$ cat src/rtl/accelerator_read_content_scheduler.sv
// Sequencer sharing one content-weighting engine across R read heads: starts the
// engine per head, streams key then memory indices, and forwards the weight strobes.
module accelerator_read_content_scheduler #(
  parameter int DATA_SIZE    = 64,
  parameter int CONTROL_SIZE = 64
) (
  input  logic                 CLK,
  input  logic                 RST,
  input  logic                 START,
  output logic                 READY,
  output logic                 ERROR,
  input  logic [DATA_SIZE-1:0] SIZE_R_IN,
  input  logic [DATA_SIZE-1:0] SIZE_N_IN,
  input  logic [DATA_SIZE-1:0] SIZE_W_IN,
  input  logic                 DATA_VALID_IN,
  output logic [DATA_SIZE-1:0] HEAD_OUT,
  output logic [DATA_SIZE-1:0] ROW_OUT,
  output logic [DATA_SIZE-1:0] WORD_OUT,
  output logic                 CWE_START,
  input  logic                 CWE_READY,
  output logic                 CWE_K_IN_ENABLE,
  output logic                 CWE_M_IN_J_ENABLE,
  output logic                 CWE_M_IN_K_ENABLE,
  input  logic                 CWE_C_OUT_ENABLE,
  output logic                 C_OUT_ENABLE,
  output logic [DATA_SIZE-1:0] C_I_OUT,
  output logic [DATA_SIZE-1:0] C_J_OUT
);

  localparam logic [2:0] S_IDLE         = 3'd0;
  localparam logic [2:0] S_ENGINE_START = 3'd1;
  localparam logic [2:0] S_LOAD_K       = 3'd2;
  localparam logic [2:0] S_LOAD_M       = 3'd3;
  localparam logic [2:0] S_WAIT_C       = 3'd4;
  localparam logic [2:0] S_NEXT_HEAD    = 3'd5;

  localparam logic [DATA_SIZE-1:0] ONE = DATA_SIZE'(1);

  if (CONTROL_SIZE < 1) begin : g_control_size_check
    $error("CONTROL_SIZE must be positive");
  end

  logic [2:0]           state;
  logic [DATA_SIZE-1:0] size_r, size_n, size_w;
  logic [DATA_SIZE-1:0] head, row, word, c_cnt;
  logic [DATA_SIZE-1:0] c_next;
  logic                 c_accept, c_drop;
  logic                 last_word, last_row, last_head;

  assign READY             = (state == S_IDLE);
  assign CWE_START         = (state == S_ENGINE_START);
  assign CWE_K_IN_ENABLE   = (state == S_LOAD_K) && DATA_VALID_IN;
  assign CWE_M_IN_K_ENABLE = (state == S_LOAD_M) && DATA_VALID_IN;
  assign CWE_M_IN_J_ENABLE = CWE_M_IN_K_ENABLE && (word == '0);
  assign HEAD_OUT          = head;
  assign ROW_OUT           = row;
  assign WORD_OUT          = word;

  assign last_word = (word == size_w - ONE);
  assign last_row  = (row  == size_n - ONE);
  assign last_head = (head == size_r - ONE);

  // A weight pulse arriving with CWE_READY is counted before the completeness check.
  always_comb begin
    c_accept = 1'b0;
    c_drop   = 1'b0;
    c_next   = c_cnt;
    if (CWE_C_OUT_ENABLE && (state != S_IDLE)) begin
      if (c_cnt != size_n) begin
        c_accept = 1'b1;
        c_next   = c_cnt + ONE;
      end else begin
        c_drop = 1'b1;
      end
    end
  end

  always_ff @(posedge CLK) begin
    if (RST) begin
      state        <= S_IDLE;
      size_r       <= '0;
      size_n       <= '0;
      size_w       <= '0;
      head         <= '0;
      row          <= '0;
      word         <= '0;
      c_cnt        <= '0;
      ERROR        <= 1'b0;
      C_OUT_ENABLE <= 1'b0;
      C_I_OUT      <= '0;
      C_J_OUT      <= '0;
    end else begin
      C_OUT_ENABLE <= c_accept;
      if (c_accept) begin
        C_I_OUT <= head;
        C_J_OUT <= c_cnt;
      end
      c_cnt <= c_next;
      if (c_drop) ERROR <= 1'b1;

      case (state)
        S_IDLE: begin
          if (START) begin
            if ((SIZE_R_IN != '0) && (SIZE_N_IN != '0) && (SIZE_W_IN != '0)) begin
              size_r <= SIZE_R_IN;
              size_n <= SIZE_N_IN;
              size_w <= SIZE_W_IN;
              ERROR  <= 1'b0;
              head   <= '0;
              row    <= '0;
              word   <= '0;
              c_cnt  <= '0;
              state  <= S_ENGINE_START;
            end else begin
              ERROR <= 1'b1;
            end
          end
        end
        S_ENGINE_START: state <= S_LOAD_K;
        S_LOAD_K: begin
          if (DATA_VALID_IN) begin
            if (last_word) begin
              word  <= '0;
              state <= S_LOAD_M;
            end else begin
              word <= word + ONE;
            end
          end
        end
        S_LOAD_M: begin
          if (DATA_VALID_IN) begin
            if (last_word) begin
              word <= '0;
              if (last_row) begin
                row   <= '0;
                state <= S_WAIT_C;
              end else begin
                row <= row + ONE;
              end
            end else begin
              word <= word + ONE;
            end
          end
        end
        S_WAIT_C: begin
          if (CWE_READY) begin
            if (c_next != size_n) ERROR <= 1'b1;
            state <= S_NEXT_HEAD;
          end
        end
        S_NEXT_HEAD: begin
          c_cnt <= '0;
          if (last_head) begin
            state <= S_IDLE;
          end else begin
            head  <= head + ONE;
            state <= S_ENGINE_START;
          end
        end
        default: state <= S_IDLE;
      endcase
    end
  end

endmodule

$ cat config.mk
export PLATFORM = ihp-sg13g2
export DESIGN_NAME = accelerator_read_content_scheduler
export DESIGN_NICKNAME = d
export VERILOG_FILES = /design/src/rtl/accelerator_read_content_scheduler.sv
export SDC_FILE = /design/constraint.sdc
export NUM_CORES = 2
export LEC_CHECK = 0
export ABC_AREA = 1
export BUFFER_PORTS_ARGS = -buffer_cell sg13g2_buf_2
export CORE_ASPECT_RATIO = 1.1
export CORE_MARGIN = 22
export CORE_UTILIZATION = 35
export DETAILED_ROUTE_END_ITERATION = 10
export PLACE_DENSITY = 0.54
export RECOVER_POWER = 25
export SYNTH_ARGS = -nofsm -noshare
export SYNTH_HDL_FRONTEND = slang
export SYNTH_SLANG_ARGS = --single-unit
$ cat constraint.sdc
create_clock -name CLK -period 5.1 [get_ports CLK]
set_input_delay 0.765 -clock CLK [delete_from_list [all_inputs] [get_ports CLK]]
set_output_delay 0.765 -clock CLK [all_outputs]
set_load 0.05 [all_outputs]
$ cat ihp-sg13g2_excerpts/config.mk
# Some lines of ihp-sg13g2/config.mk
# The design's config.mk overrides what is set with ?=.
export DONT_USE_CELLS += \
sg13g2_lgcp_1 \
sg13g2_sighold \
sg13g2_slgcp_1 \
sg13g2_dfrbp_2
export MIN_ROUTING_LAYER    ?= Metal2
export MAX_ROUTING_LAYER    ?= Metal5
$ cat ihp-sg13g2_excerpts/tech.lef
# Some lines of ihp-sg13g2/lef/sg13g2_tech.lef
LAYER Metal1
  TYPE ROUTING ;
  DIRECTION HORIZONTAL ;
  PITCH 0.42 ;
  WIDTH 0.16 ;
END Metal1
LAYER Metal2
  TYPE ROUTING ;
  DIRECTION VERTICAL ;
  PITCH 0.48 ;
  WIDTH 0.20 ;
END Metal2
LAYER Metal3
  TYPE ROUTING ;
  DIRECTION HORIZONTAL ;
  PITCH 0.42 ;
  WIDTH 0.20 ;
END Metal3
LAYER Metal4
  TYPE ROUTING ;
  DIRECTION VERTICAL ;
  PITCH 0.48 ;
  WIDTH 0.20 ;
END Metal4
LAYER Metal5
  TYPE ROUTING ;
  DIRECTION HORIZONTAL ;
  PITCH 0.42 ;
  WIDTH 0.20 ;
END Metal5
# Some lines of ihp-sg13g2/lef/sg13g2_stdcell.lef
SITE CoreSite
  CLASS CORE ;
  SIZE 0.48 BY 3.78 ;
END CoreSite
$ cat ihp-sg13g2_excerpts/setRC.tcl
# Some lines of ihp-sg13g2/setRC.tcl
# Resistance in kohm and capacitance in pF, per um of wire. Final timing uses extracted values instead.
set_layer_rc -layer Metal2 -resistance 2.53519E-03 -capacitance 1.69121E-04
set_layer_rc -layer Metal3 -resistance 1.54329E-03 -capacitance 1.82832E-04
set_layer_rc -layer Metal4 -resistance 6.31424E-04 -capacitance 1.66454E-04
set_layer_rc -layer Metal5 -resistance 6.84051E-04 -capacitance 8.57431E-05
set_wire_rc -signal -resistance 2.07259E-03 -capacitance 1.73072E-04
set_wire_rc -clock -resistance 2.48603E-03 -capacitance 1.44812E-04
$ cat ihp-sg13g2_excerpts/cells.lib
/* An excerpt, not the whole library; the values are those that the flow read. It holds, for a
   selection of cell families, the type with the most instances after synthesis. Some cells of the
   worst setup path after synthesis are included. Some of that path's arcs have their delay table,
   with only the index points near the path's slews and loads. Of an arc's conditions, only those
   that set its delay on the path are kept. Further tables are examples, with their first few index
   points only. Everything else is left out. */
/* ihp-sg13g2/lib/sg13g2_stdcell_typ_1p20V_25C.lib */
library (sg13g2_stdcell_typ_1p20V_25C) {
  delay_model : table_lookup;
  capacitive_load_unit (1,pf);
  leakage_power_unit : "1pW";
  time_unit : "1ns";
  voltage_unit : "1V";
  input_threshold_pct_fall : 50;
  input_threshold_pct_rise : 50;
  nom_temperature : 25;
  nom_voltage : 1.2;
  output_threshold_pct_fall : 50;
  output_threshold_pct_rise : 50;
  slew_lower_threshold_pct_fall : 20;
  slew_lower_threshold_pct_rise : 20;
  slew_upper_threshold_pct_fall : 80;
  slew_upper_threshold_pct_rise : 80;
  operating_conditions (sg13g2_stdcell_typ_1p20V_25C) {
    process : 1;
    temperature : 25;
    voltage : 1.2;
  }
  power_lut_template (POWER_7x7ds1) {
    variable_1 : input_transition_time;
    variable_2 : total_output_net_capacitance;
  }
  lu_table_template (TIMING_DELAY_7x7ds1) {
    variable_1 : input_net_transition;
    variable_2 : total_output_net_capacitance;
  }
  power_lut_template (passive_POWER_7x1ds1) {
    variable_1 : input_transition_time;
  }
  cell (sg13g2_a21oi_1) {
    area : 9.072;
    cell_leakage_power : 114.477;
    pin (Y) {
      direction : "output";
      function : "!((A1*A2)+B1)";
      max_capacitance : 0.3;
    }
    pin (A1) {
      direction : "input";
      capacitance : 0.00301392;
    }
    pin (A2) {
      direction : "input";
      capacitance : 0.00304949;
    }
    pin (B1) {
      direction : "input";
      capacitance : 0.00287829;
    }
  }
  cell (sg13g2_buf_8) {
    area : 23.5872;
    pin (X) {
      direction : "output";
      function : "A";
      max_capacitance : 2.4;
      timing () {
        related_pin : "A";
        timing_sense : positive_unate;
        timing_type : combinational;
        cell_rise (TIMING_DELAY_7x7ds1) {
          index_1 ("0.174, 0.3294, 0.6408");
          index_2 ("0.001, 0.1872");
          values ( \
            "0.118276, 0.194256", \
            "0.153844, 0.234287", \
            "0.202884, 0.292883" \
          );
        }
      }
    }
    pin (A) {
      direction : "input";
      capacitance : 0.00856578;
    }
  }
  cell (sg13g2_dfrbpq_1) {
    area : 48.9888;
    cell_leakage_power : 510.516;
    pin (Q) {
      direction : "output";
      function : "IQ";
      max_capacitance : 0.3;
      timing () {
        related_pin : "CLK";
        timing_sense : non_unate;
        timing_type : rising_edge;
        cell_rise (TIMING_DELAY_7x7ds1) {
          index_1 ("0.0186, 0.0966");
          index_2 ("0.039, 0.0648");
          values ( \
            "0.264872, 0.336742", \
            "0.303134, 0.374646" \
          );
        }
      }
    }
    pin (CLK) {
      direction : "input";
      capacitance : 0.00276968;
      internal_power () {
        rise_power (passive_POWER_7x1ds1) {
          index_1 ("0.0186, 0.0966, 0.174");
          values ( \
            "0.0110468, 0.0106605, 0.0106869" \
          );
        }
      }
    }
    pin (D) {
      direction : "input";
      capacitance : 0.00141962;
    }
    pin (RESET_B) {
      direction : "input";
      capacitance : 0.00508666;
    }
    ff (IQ,IQN) {
      clear : "RESET_B'";
      clocked_on : "CLK";
      next_state : "D";
    }
  }
  cell (sg13g2_inv_1) {
    area : 5.4432;
    cell_leakage_power : 63.0032;
    pin (Y) {
      direction : "output";
      function : "!(A)";
      max_capacitance : 0.3;
    }
    pin (A) {
      direction : "input";
      capacitance : 0.00286745;
    }
  }
  cell (sg13g2_nand2_1) {
    area : 7.2576;
    cell_leakage_power : 81.2456;
    pin (Y) {
      direction : "output";
      function : "!(A*B)";
      max_capacitance : 0.3;
      timing () {
        related_pin : "A";
        timing_sense : negative_unate;
        timing_type : combinational;
        cell_fall (TIMING_DELAY_7x7ds1) {
          index_1 ("0.0186, 0.0966, 0.174");
          index_2 ("0.001, 0.0234, 0.039");
          values ( \
            "0.0301493, 0.124142, 0.187883", \
            "0.0529312, 0.165599, 0.230177", \
            "0.0657727, 0.201198, 0.27019" \
          );
        }
      }
      internal_power () {
        related_pin : "B";
        rise_power (POWER_7x7ds1) {
          index_1 ("0.0186, 0.0966, 0.174");
          index_2 ("0.001, 0.0234");
          values ( \
            "0.00191815, 0.00206323", \
            "0.00176814, 0.00192937", \
            "0.00188254, 0.00186873" \
          );
        }
      }
    }
    pin (A) {
      direction : "input";
      capacitance : 0.00288593;
    }
    pin (B) {
      direction : "input";
      capacitance : 0.00297812;
    }
  }
  cell (sg13g2_nand3_1) {
    area : 9.072;
    pin (Y) {
      direction : "output";
      function : "!(A*B*C)";
      max_capacitance : 0.3;
      timing () {
        related_pin : "C";
        timing_sense : negative_unate;
        timing_type : combinational;
        cell_fall (TIMING_DELAY_7x7ds1) {
          index_1 ("0.0186, 0.0966");
          index_2 ("0.001, 0.0234");
          values ( \
            "0.0571511, 0.192513", \
            "0.0828929, 0.223763" \
          );
        }
      }
    }
    pin (A) {
      direction : "input";
      capacitance : 0.00287977;
    }
    pin (B) {
      direction : "input";
      capacitance : 0.00300949;
    }
    pin (C) {
      direction : "input";
      capacitance : 0.00297917;
    }
  }
  cell (sg13g2_nor2_2) {
    area : 10.8864;
    pin (Y) {
      direction : "output";
      function : "!(A+B)";
      max_capacitance : 0.3;
      timing () {
        related_pin : "B";
        timing_sense : negative_unate;
        timing_type : combinational;
        cell_rise (TIMING_DELAY_7x7ds1) {
          index_1 ("0.0186, 0.0966, 0.174");
          index_2 ("0.001, 0.0234");
          values ( \
            "0.0310609, 0.0993172", \
            "0.0515849, 0.133242", \
            "0.062146, 0.161613" \
          );
        }
      }
    }
    pin (A) {
      direction : "input";
      capacitance : 0.00580332;
    }
    pin (B) {
      direction : "input";
      capacitance : 0.00560432;
    }
  }
  cell (sg13g2_o21ai_1) {
    area : 9.072;
    cell_leakage_power : 126.64;
    pin (Y) {
      direction : "output";
      function : "!((A1+A2)*B1)";
      max_capacitance : 0.3;
    }
    pin (A1) {
      direction : "input";
      capacitance : 0.00337155;
    }
    pin (A2) {
      direction : "input";
      capacitance : 0.0033406;
    }
    pin (B1) {
      direction : "input";
      capacitance : 0.00320963;
    }
  }
  cell (sg13g2_xnor2_1) {
    area : 14.5152;
    pin (Y) {
      direction : "output";
      function : "!(A^B)";
      max_capacitance : 0.3;
      timing () {
        related_pin : "B";
        timing_sense : positive_unate;
        timing_type : combinational;
        when : "A";
        cell_rise (TIMING_DELAY_7x7ds1) {
          index_1 ("0.0186, 0.0966");
          index_2 ("0.001, 0.0234");
          values ( \
            "0.0680719, 0.134896", \
            "0.100331, 0.168662" \
          );
        }
      }
    }
    pin (A) {
      direction : "input";
      capacitance : 0.00562179;
    }
    pin (B) {
      direction : "input";
      capacitance : 0.00508831;
    }
  }
}
Use of the excerpt's cells after synthesis --
Instances and area:
- nand2_1 | number 843, area of all instances 6118.2 um2
- dfrbpq_1 | number 581, area of all instances 28462.5 um2
- inv_1 | number 464, area of all instances 2525.6 um2
- a21oi_1 | number 442, area of all instances 4009.8 um2
- nand3_1 | number 381, area of all instances 3456.4 um2
- o21ai_1 | number 344, area of all instances 3120.8 um2
- xnor2_1 | number 276, area of all instances 4006.2 um2
- buf_8 | number 143, area of all instances 3373.0 um2
- nor2_2 | number 67, area of all instances 729.4 um2
- types not in the excerpt (31) | number 1473, area of all instances 15614.7 um2
- total | number 5014, area of all instances 71416.6 um2

Worst setup path after synthesis, arc by arc --
No wires, ideal clock.
Start of the path: kind flip-flop to flip-flop, launch clock arrival 0.0000 ns
Arc by arc:
- dfrbpq_1 | arc CLK -> Q, edges rise -> rise, input slew 0.0000 ns, load capacitance 0.0587 pF, cell delay 0.3107 ns
- buf_8 | arc A -> X, edges rise -> rise, input slew 0.2446 ns, load capacitance 0.0171 pF, cell delay 0.1412 ns
- nand2_1 | arc B -> Y, edges rise -> fall, input slew 0.0330 ns, load capacitance 0.0105 pF, cell delay 0.0801 ns
- nor2_2 | arc B -> Y, edges fall -> rise, input slew 0.0728 ns, load capacitance 0.0080 pF, cell delay 0.0697 ns
- nand2_1 | arc A -> Y, edges rise -> fall, input slew 0.0601 ns, load capacitance 0.0106 pF, cell delay 0.0867 ns
- nor2b_2 | arc A -> Y, edges fall -> rise, input slew 0.0979 ns, load capacitance 0.0080 pF, cell delay 0.0747 ns
- nand2_1 | arc A -> Y, edges rise -> fall, input slew 0.0648 ns, load capacitance 0.0106 pF, cell delay 0.0886 ns
- nor2b_2 | arc A -> Y, edges fall -> rise, input slew 0.0979 ns, load capacitance 0.0080 pF, cell delay 0.0747 ns
- nand2_1 | arc A -> Y, edges rise -> fall, input slew 0.0648 ns, load capacitance 0.0106 pF, cell delay 0.0886 ns
- nor2b_2 | arc A -> Y, edges fall -> rise, input slew 0.0979 ns, load capacitance 0.0109 pF, cell delay 0.0842 ns
- nand2_2 | arc A -> Y, edges rise -> fall, input slew 0.0755 ns, load capacitance 0.0105 pF, cell delay 0.0671 ns
- nor2_2 | arc B -> Y, edges fall -> rise, input slew 0.0528 ns, load capacitance 0.0109 pF, cell delay 0.0728 ns
- [39 not listed]
- nor2b_2 | arc A -> Y, edges fall -> rise, input slew 0.0769 ns, load capacitance 0.0080 pF, cell delay 0.0687 ns
- nand2_1 | arc A -> Y, edges rise -> fall, input slew 0.0611 ns, load capacitance 0.0079 pF, cell delay 0.0747 ns
- nor2_1 | arc B -> Y, edges fall -> rise, input slew 0.0836 ns, load capacitance 0.0109 pF, cell delay 0.1176 ns
- nand2_2 | arc A -> Y, edges rise -> fall, input slew 0.1155 ns, load capacitance 0.0106 pF, cell delay 0.0781 ns
- nor2b_2 | arc A -> Y, edges fall -> rise, input slew 0.0595 ns, load capacitance 0.0110 pF, cell delay 0.0728 ns
- nand2_1 | arc A -> Y, edges rise -> fall, input slew 0.0694 ns, load capacitance 0.0079 pF, cell delay 0.0777 ns
- nor2_1 | arc B -> Y, edges fall -> rise, input slew 0.0851 ns, load capacitance 0.0051 pF, cell delay 0.0812 ns
- xnor2_1 | arc B -> Y, edges rise -> rise, input slew 0.0723 ns, load capacitance 0.0031 pF, cell delay 0.0967 ns
- nand3_1 | arc C -> Y, edges rise -> fall, input slew 0.0645 ns, load capacitance 0.0028 pF, cell delay 0.0837 ns
- nand2_1 | arc A -> Y, edges fall -> rise, input slew 0.0515 ns, load capacitance 0.0057 pF, cell delay 0.0469 ns
- nand2_2 | arc A -> Y, edges rise -> fall, input slew 0.0395 ns, load capacitance 0.0055 pF, cell delay 0.0437 ns
- nor2_2 | arc B -> Y, edges fall -> rise, input slew 0.0328 ns, load capacitance 0.0014 pF, cell delay 0.0361 ns
At the end point: arrival 5.3573 ns, required time 4.9812 ns, slack -0.3760 ns

==> flow_summary.ini <==
[sta]
post-route-period-util = 1.06
setup_viol = 98
fin_ws_ps = -316
clock_skew_ps = 17.8
drv_fanout = 1
rsz0062_at_grt = true
hold_violations = 0
max_freq_ghz = 0.185
slew_headroom = 0.771
drv_slew = 0
worst_pin_slew_ps = 575
fin_crit_ps = 5420

[run_status]
violations = max-fanout violations, negative setup slack
status = complete, but fails checks

[worst_setup_path]
crit_top_cell = nor3_2
path_class = reg2reg
setup.worst_path.end_class = flop
rr_endpoint = HEAD_OUT[60]
reg2reg_from = size_r[0]
critical_path_required_ps = 5320
reg2reg_depth = 45
crit_path_max_fanout = 8
critPathMaxStageDelay_ps = 220
cp.arrival_ps = 5640
regToRegSetupSlack_ps = -320
critPathSlowestCell = nand4_1
worst_setup_path_start_kind = flop

[placement]
placed_cells = 6234
dpl.hpwl_um = 147000
gp_congestion = 0.549
io_buffers = 524

[drt]
routed_wl_um = 179000
drt_iter0_drc = 1481
viasPerCell = 5.44
firstDrtPassIters = 4
wire_per_inst_um = 27.5
ant_nets = 0
drc = 0
vias = 35400

[floorplanning]
die_area_um2 = 246000
taps = 0
dieHeight_um = 518
initial_utilization = 0.351
pin_count = 525
core_area_um2 = 203000
die_w_um = 475
fp-row-count = 125

[synthesis]
syn_avg_cell_area_um2 = 14.2
syn-cell-area_um2 = 71400
synth_area_leaders = dfrbpq_1 40%, nand2_1 8.6%, a21oi_1 5.6%, xnor2_1 5.6%, nand3_1 4.8%
synth_common_cells = 843 x nand2_1, 581 x dfrbpq_1, 464 x inv_1
synth-seq-cells = 581
synthMostInstantiatedCell = nand2_1
synth_top_area_frac = 0.399
syn_inst = 5014
synth_cell_types = 40
yosys_most_used_dff = dfrbpq_1
seq_area_frac_synth = 0.399
yosysWarningCount = 1
synth_top_area_cell = dfrbpq_1

[cts]
hold_buffers = 0
cts_sinks = 581
htreeDepth = 4
clock_latency_ps = 360
cts_root_buf = buf_16
cts.path.max_buffers = 3
tritoncts = built
clkSlewWorstSetupHoldPaths_ps = 30
cts_buffers = 90

[layout]
drive_gt1_frac = 0.174
n_fill_cell = 13000
final_util = 0.423
layoutNonFillerInstCount = 6503
area_delta_synth_final_pct = 20.6
antenna_cells = 0
nNetsFinal = 6695

[power_and_ir_drop]
peakVddDrop_uv = 9430
p_per_area_nw_per_um2 = 214
leakage_nw = 7710

[hold_path]
holdCritStartpoint = C_J_OUT[43]
worstHoldPathCells = 2
hp-class = reg2reg
min_to = C_J_OUT[43]

[global_routing]
grt.total_usage = 0.0917
grt_pass1_vias = 35800
grt_max_degree = 17
grt_pass1_wl_um = 260000
grt_overflow = 0
antenna_found_initial = 1

[flow_run]
maxCapViolCount = 0
[worst max path at each step]
stage / from / endpoint / slack (ps)
finish: size_r[0] / HEAD_OUT[60] / -320
global route: size_r[0] / HEAD_OUT[60] / -860
CTS: size_r[0] / HEAD_OUT[60] / -180
detailed placement: size_r[0] / HEAD_OUT[60] / -340
global placement: size_r[0] / HEAD_OUT[60] / -320
floorplan: ROW_OUT[1] / ROW_OUT[61] / 5
[through the flow]
| step | setup slack [ps] | total power (W) | area, um2 | TNS, ps | hold WS (ps) |
|---|---|---|---|---|---|
| 2_1_floorplan | 4.78 | 0.0123 | 75700 | 0 | 274 |
| 3_3_place_gp | -320 | 0.0136 | 78000 | -18080 | 276 |
| 3_5_place_dp | -344 | 0.0137 | 78000 | -25390 | 279 |
| 4_1_cts | -181 | 0.0185 | 84400 | -10020 | 286 |
| 5_1_grt | -856 | 0.0194 | 86100 | -113700 | 299 |
| 6_report | -316 | 0.0185 | 86100 | -17930 | 285 |
[report_power, final]
group / switching (W) / total, W / internal, W
sequential: 0.000524 / 0.00799 / 0.00747
combinational: 0.00382 / 0.00620 / 0.00239
clock: 0.00149 / 0.00428 / 0.00278
[state kept, by name (all words and copies together) (netlist names)]
name,count
C_J_OUT,64
state,3
c_cnt,64
size_w,64
size_r,64
size_n,64
C_OUT_ENABLE,1
C_I_OUT,64
ROW_OUT,64
ERROR,1
HEAD_OUT,64
WORD_OUT,64
[worst max-delay path, delay by kind of cell, from the launching register on]
| kind | cells | cell delay (ps) |
|---|---|---|
| xor gates and xnor gates | 1 | 70 |
| and+or+nand+nor | 35 | 4070 |
| buffers and inverters | 9 | 1000 |
| DFF | 1 | 180 |
[cells in the final DEF (no fill, tap or decap), types with 344 or more instances in the layout]
master and count:
a21oi_1 431, buf_1 840, buf_2 377, dfrbpq_1 562
inv_1 460, nand2_1 766, nand3_1 381, o21ai_1 344
tiehi 581
[timing repair]
action,4_1_cts,5_1_grt
setup buffers,73,103
pin swaps,75,162
gates resized for setup,159,185
endpoints found under the setup margin,181,202
[area by class of cell]
class	instances	area, um2	area share
repair buffers	1313	13000	0.151
multi-input cells	3437	33200	0.386
clock buffers	98	4420	0.0514
inverters	493	2770	0.0322
tie cells	581	4220	0.0490
flip-flops and latches	581	28500	0.331
[per-layer routing]
layer,up-vias,track usage,wire length (um)
Metal4,4,0.000731,3710
Metal1,19100,-,-
Metal3,504,0.155,81900
Metal5,-,0.000290,162
Metal2,15800,0.215,92800
[logic make-up after synthesis]
group,Yosys count,synth area share
DFF,581,0.399
and+or+nand+nor,2262,0.274
xor gates and xnor gates,345,0.0701
buffers and inverters,995,0.149
other,1,0.000102
AOI/OAI and AO/OA,830,0.109
Note: power is estimated with default switching activity, not from simulation.
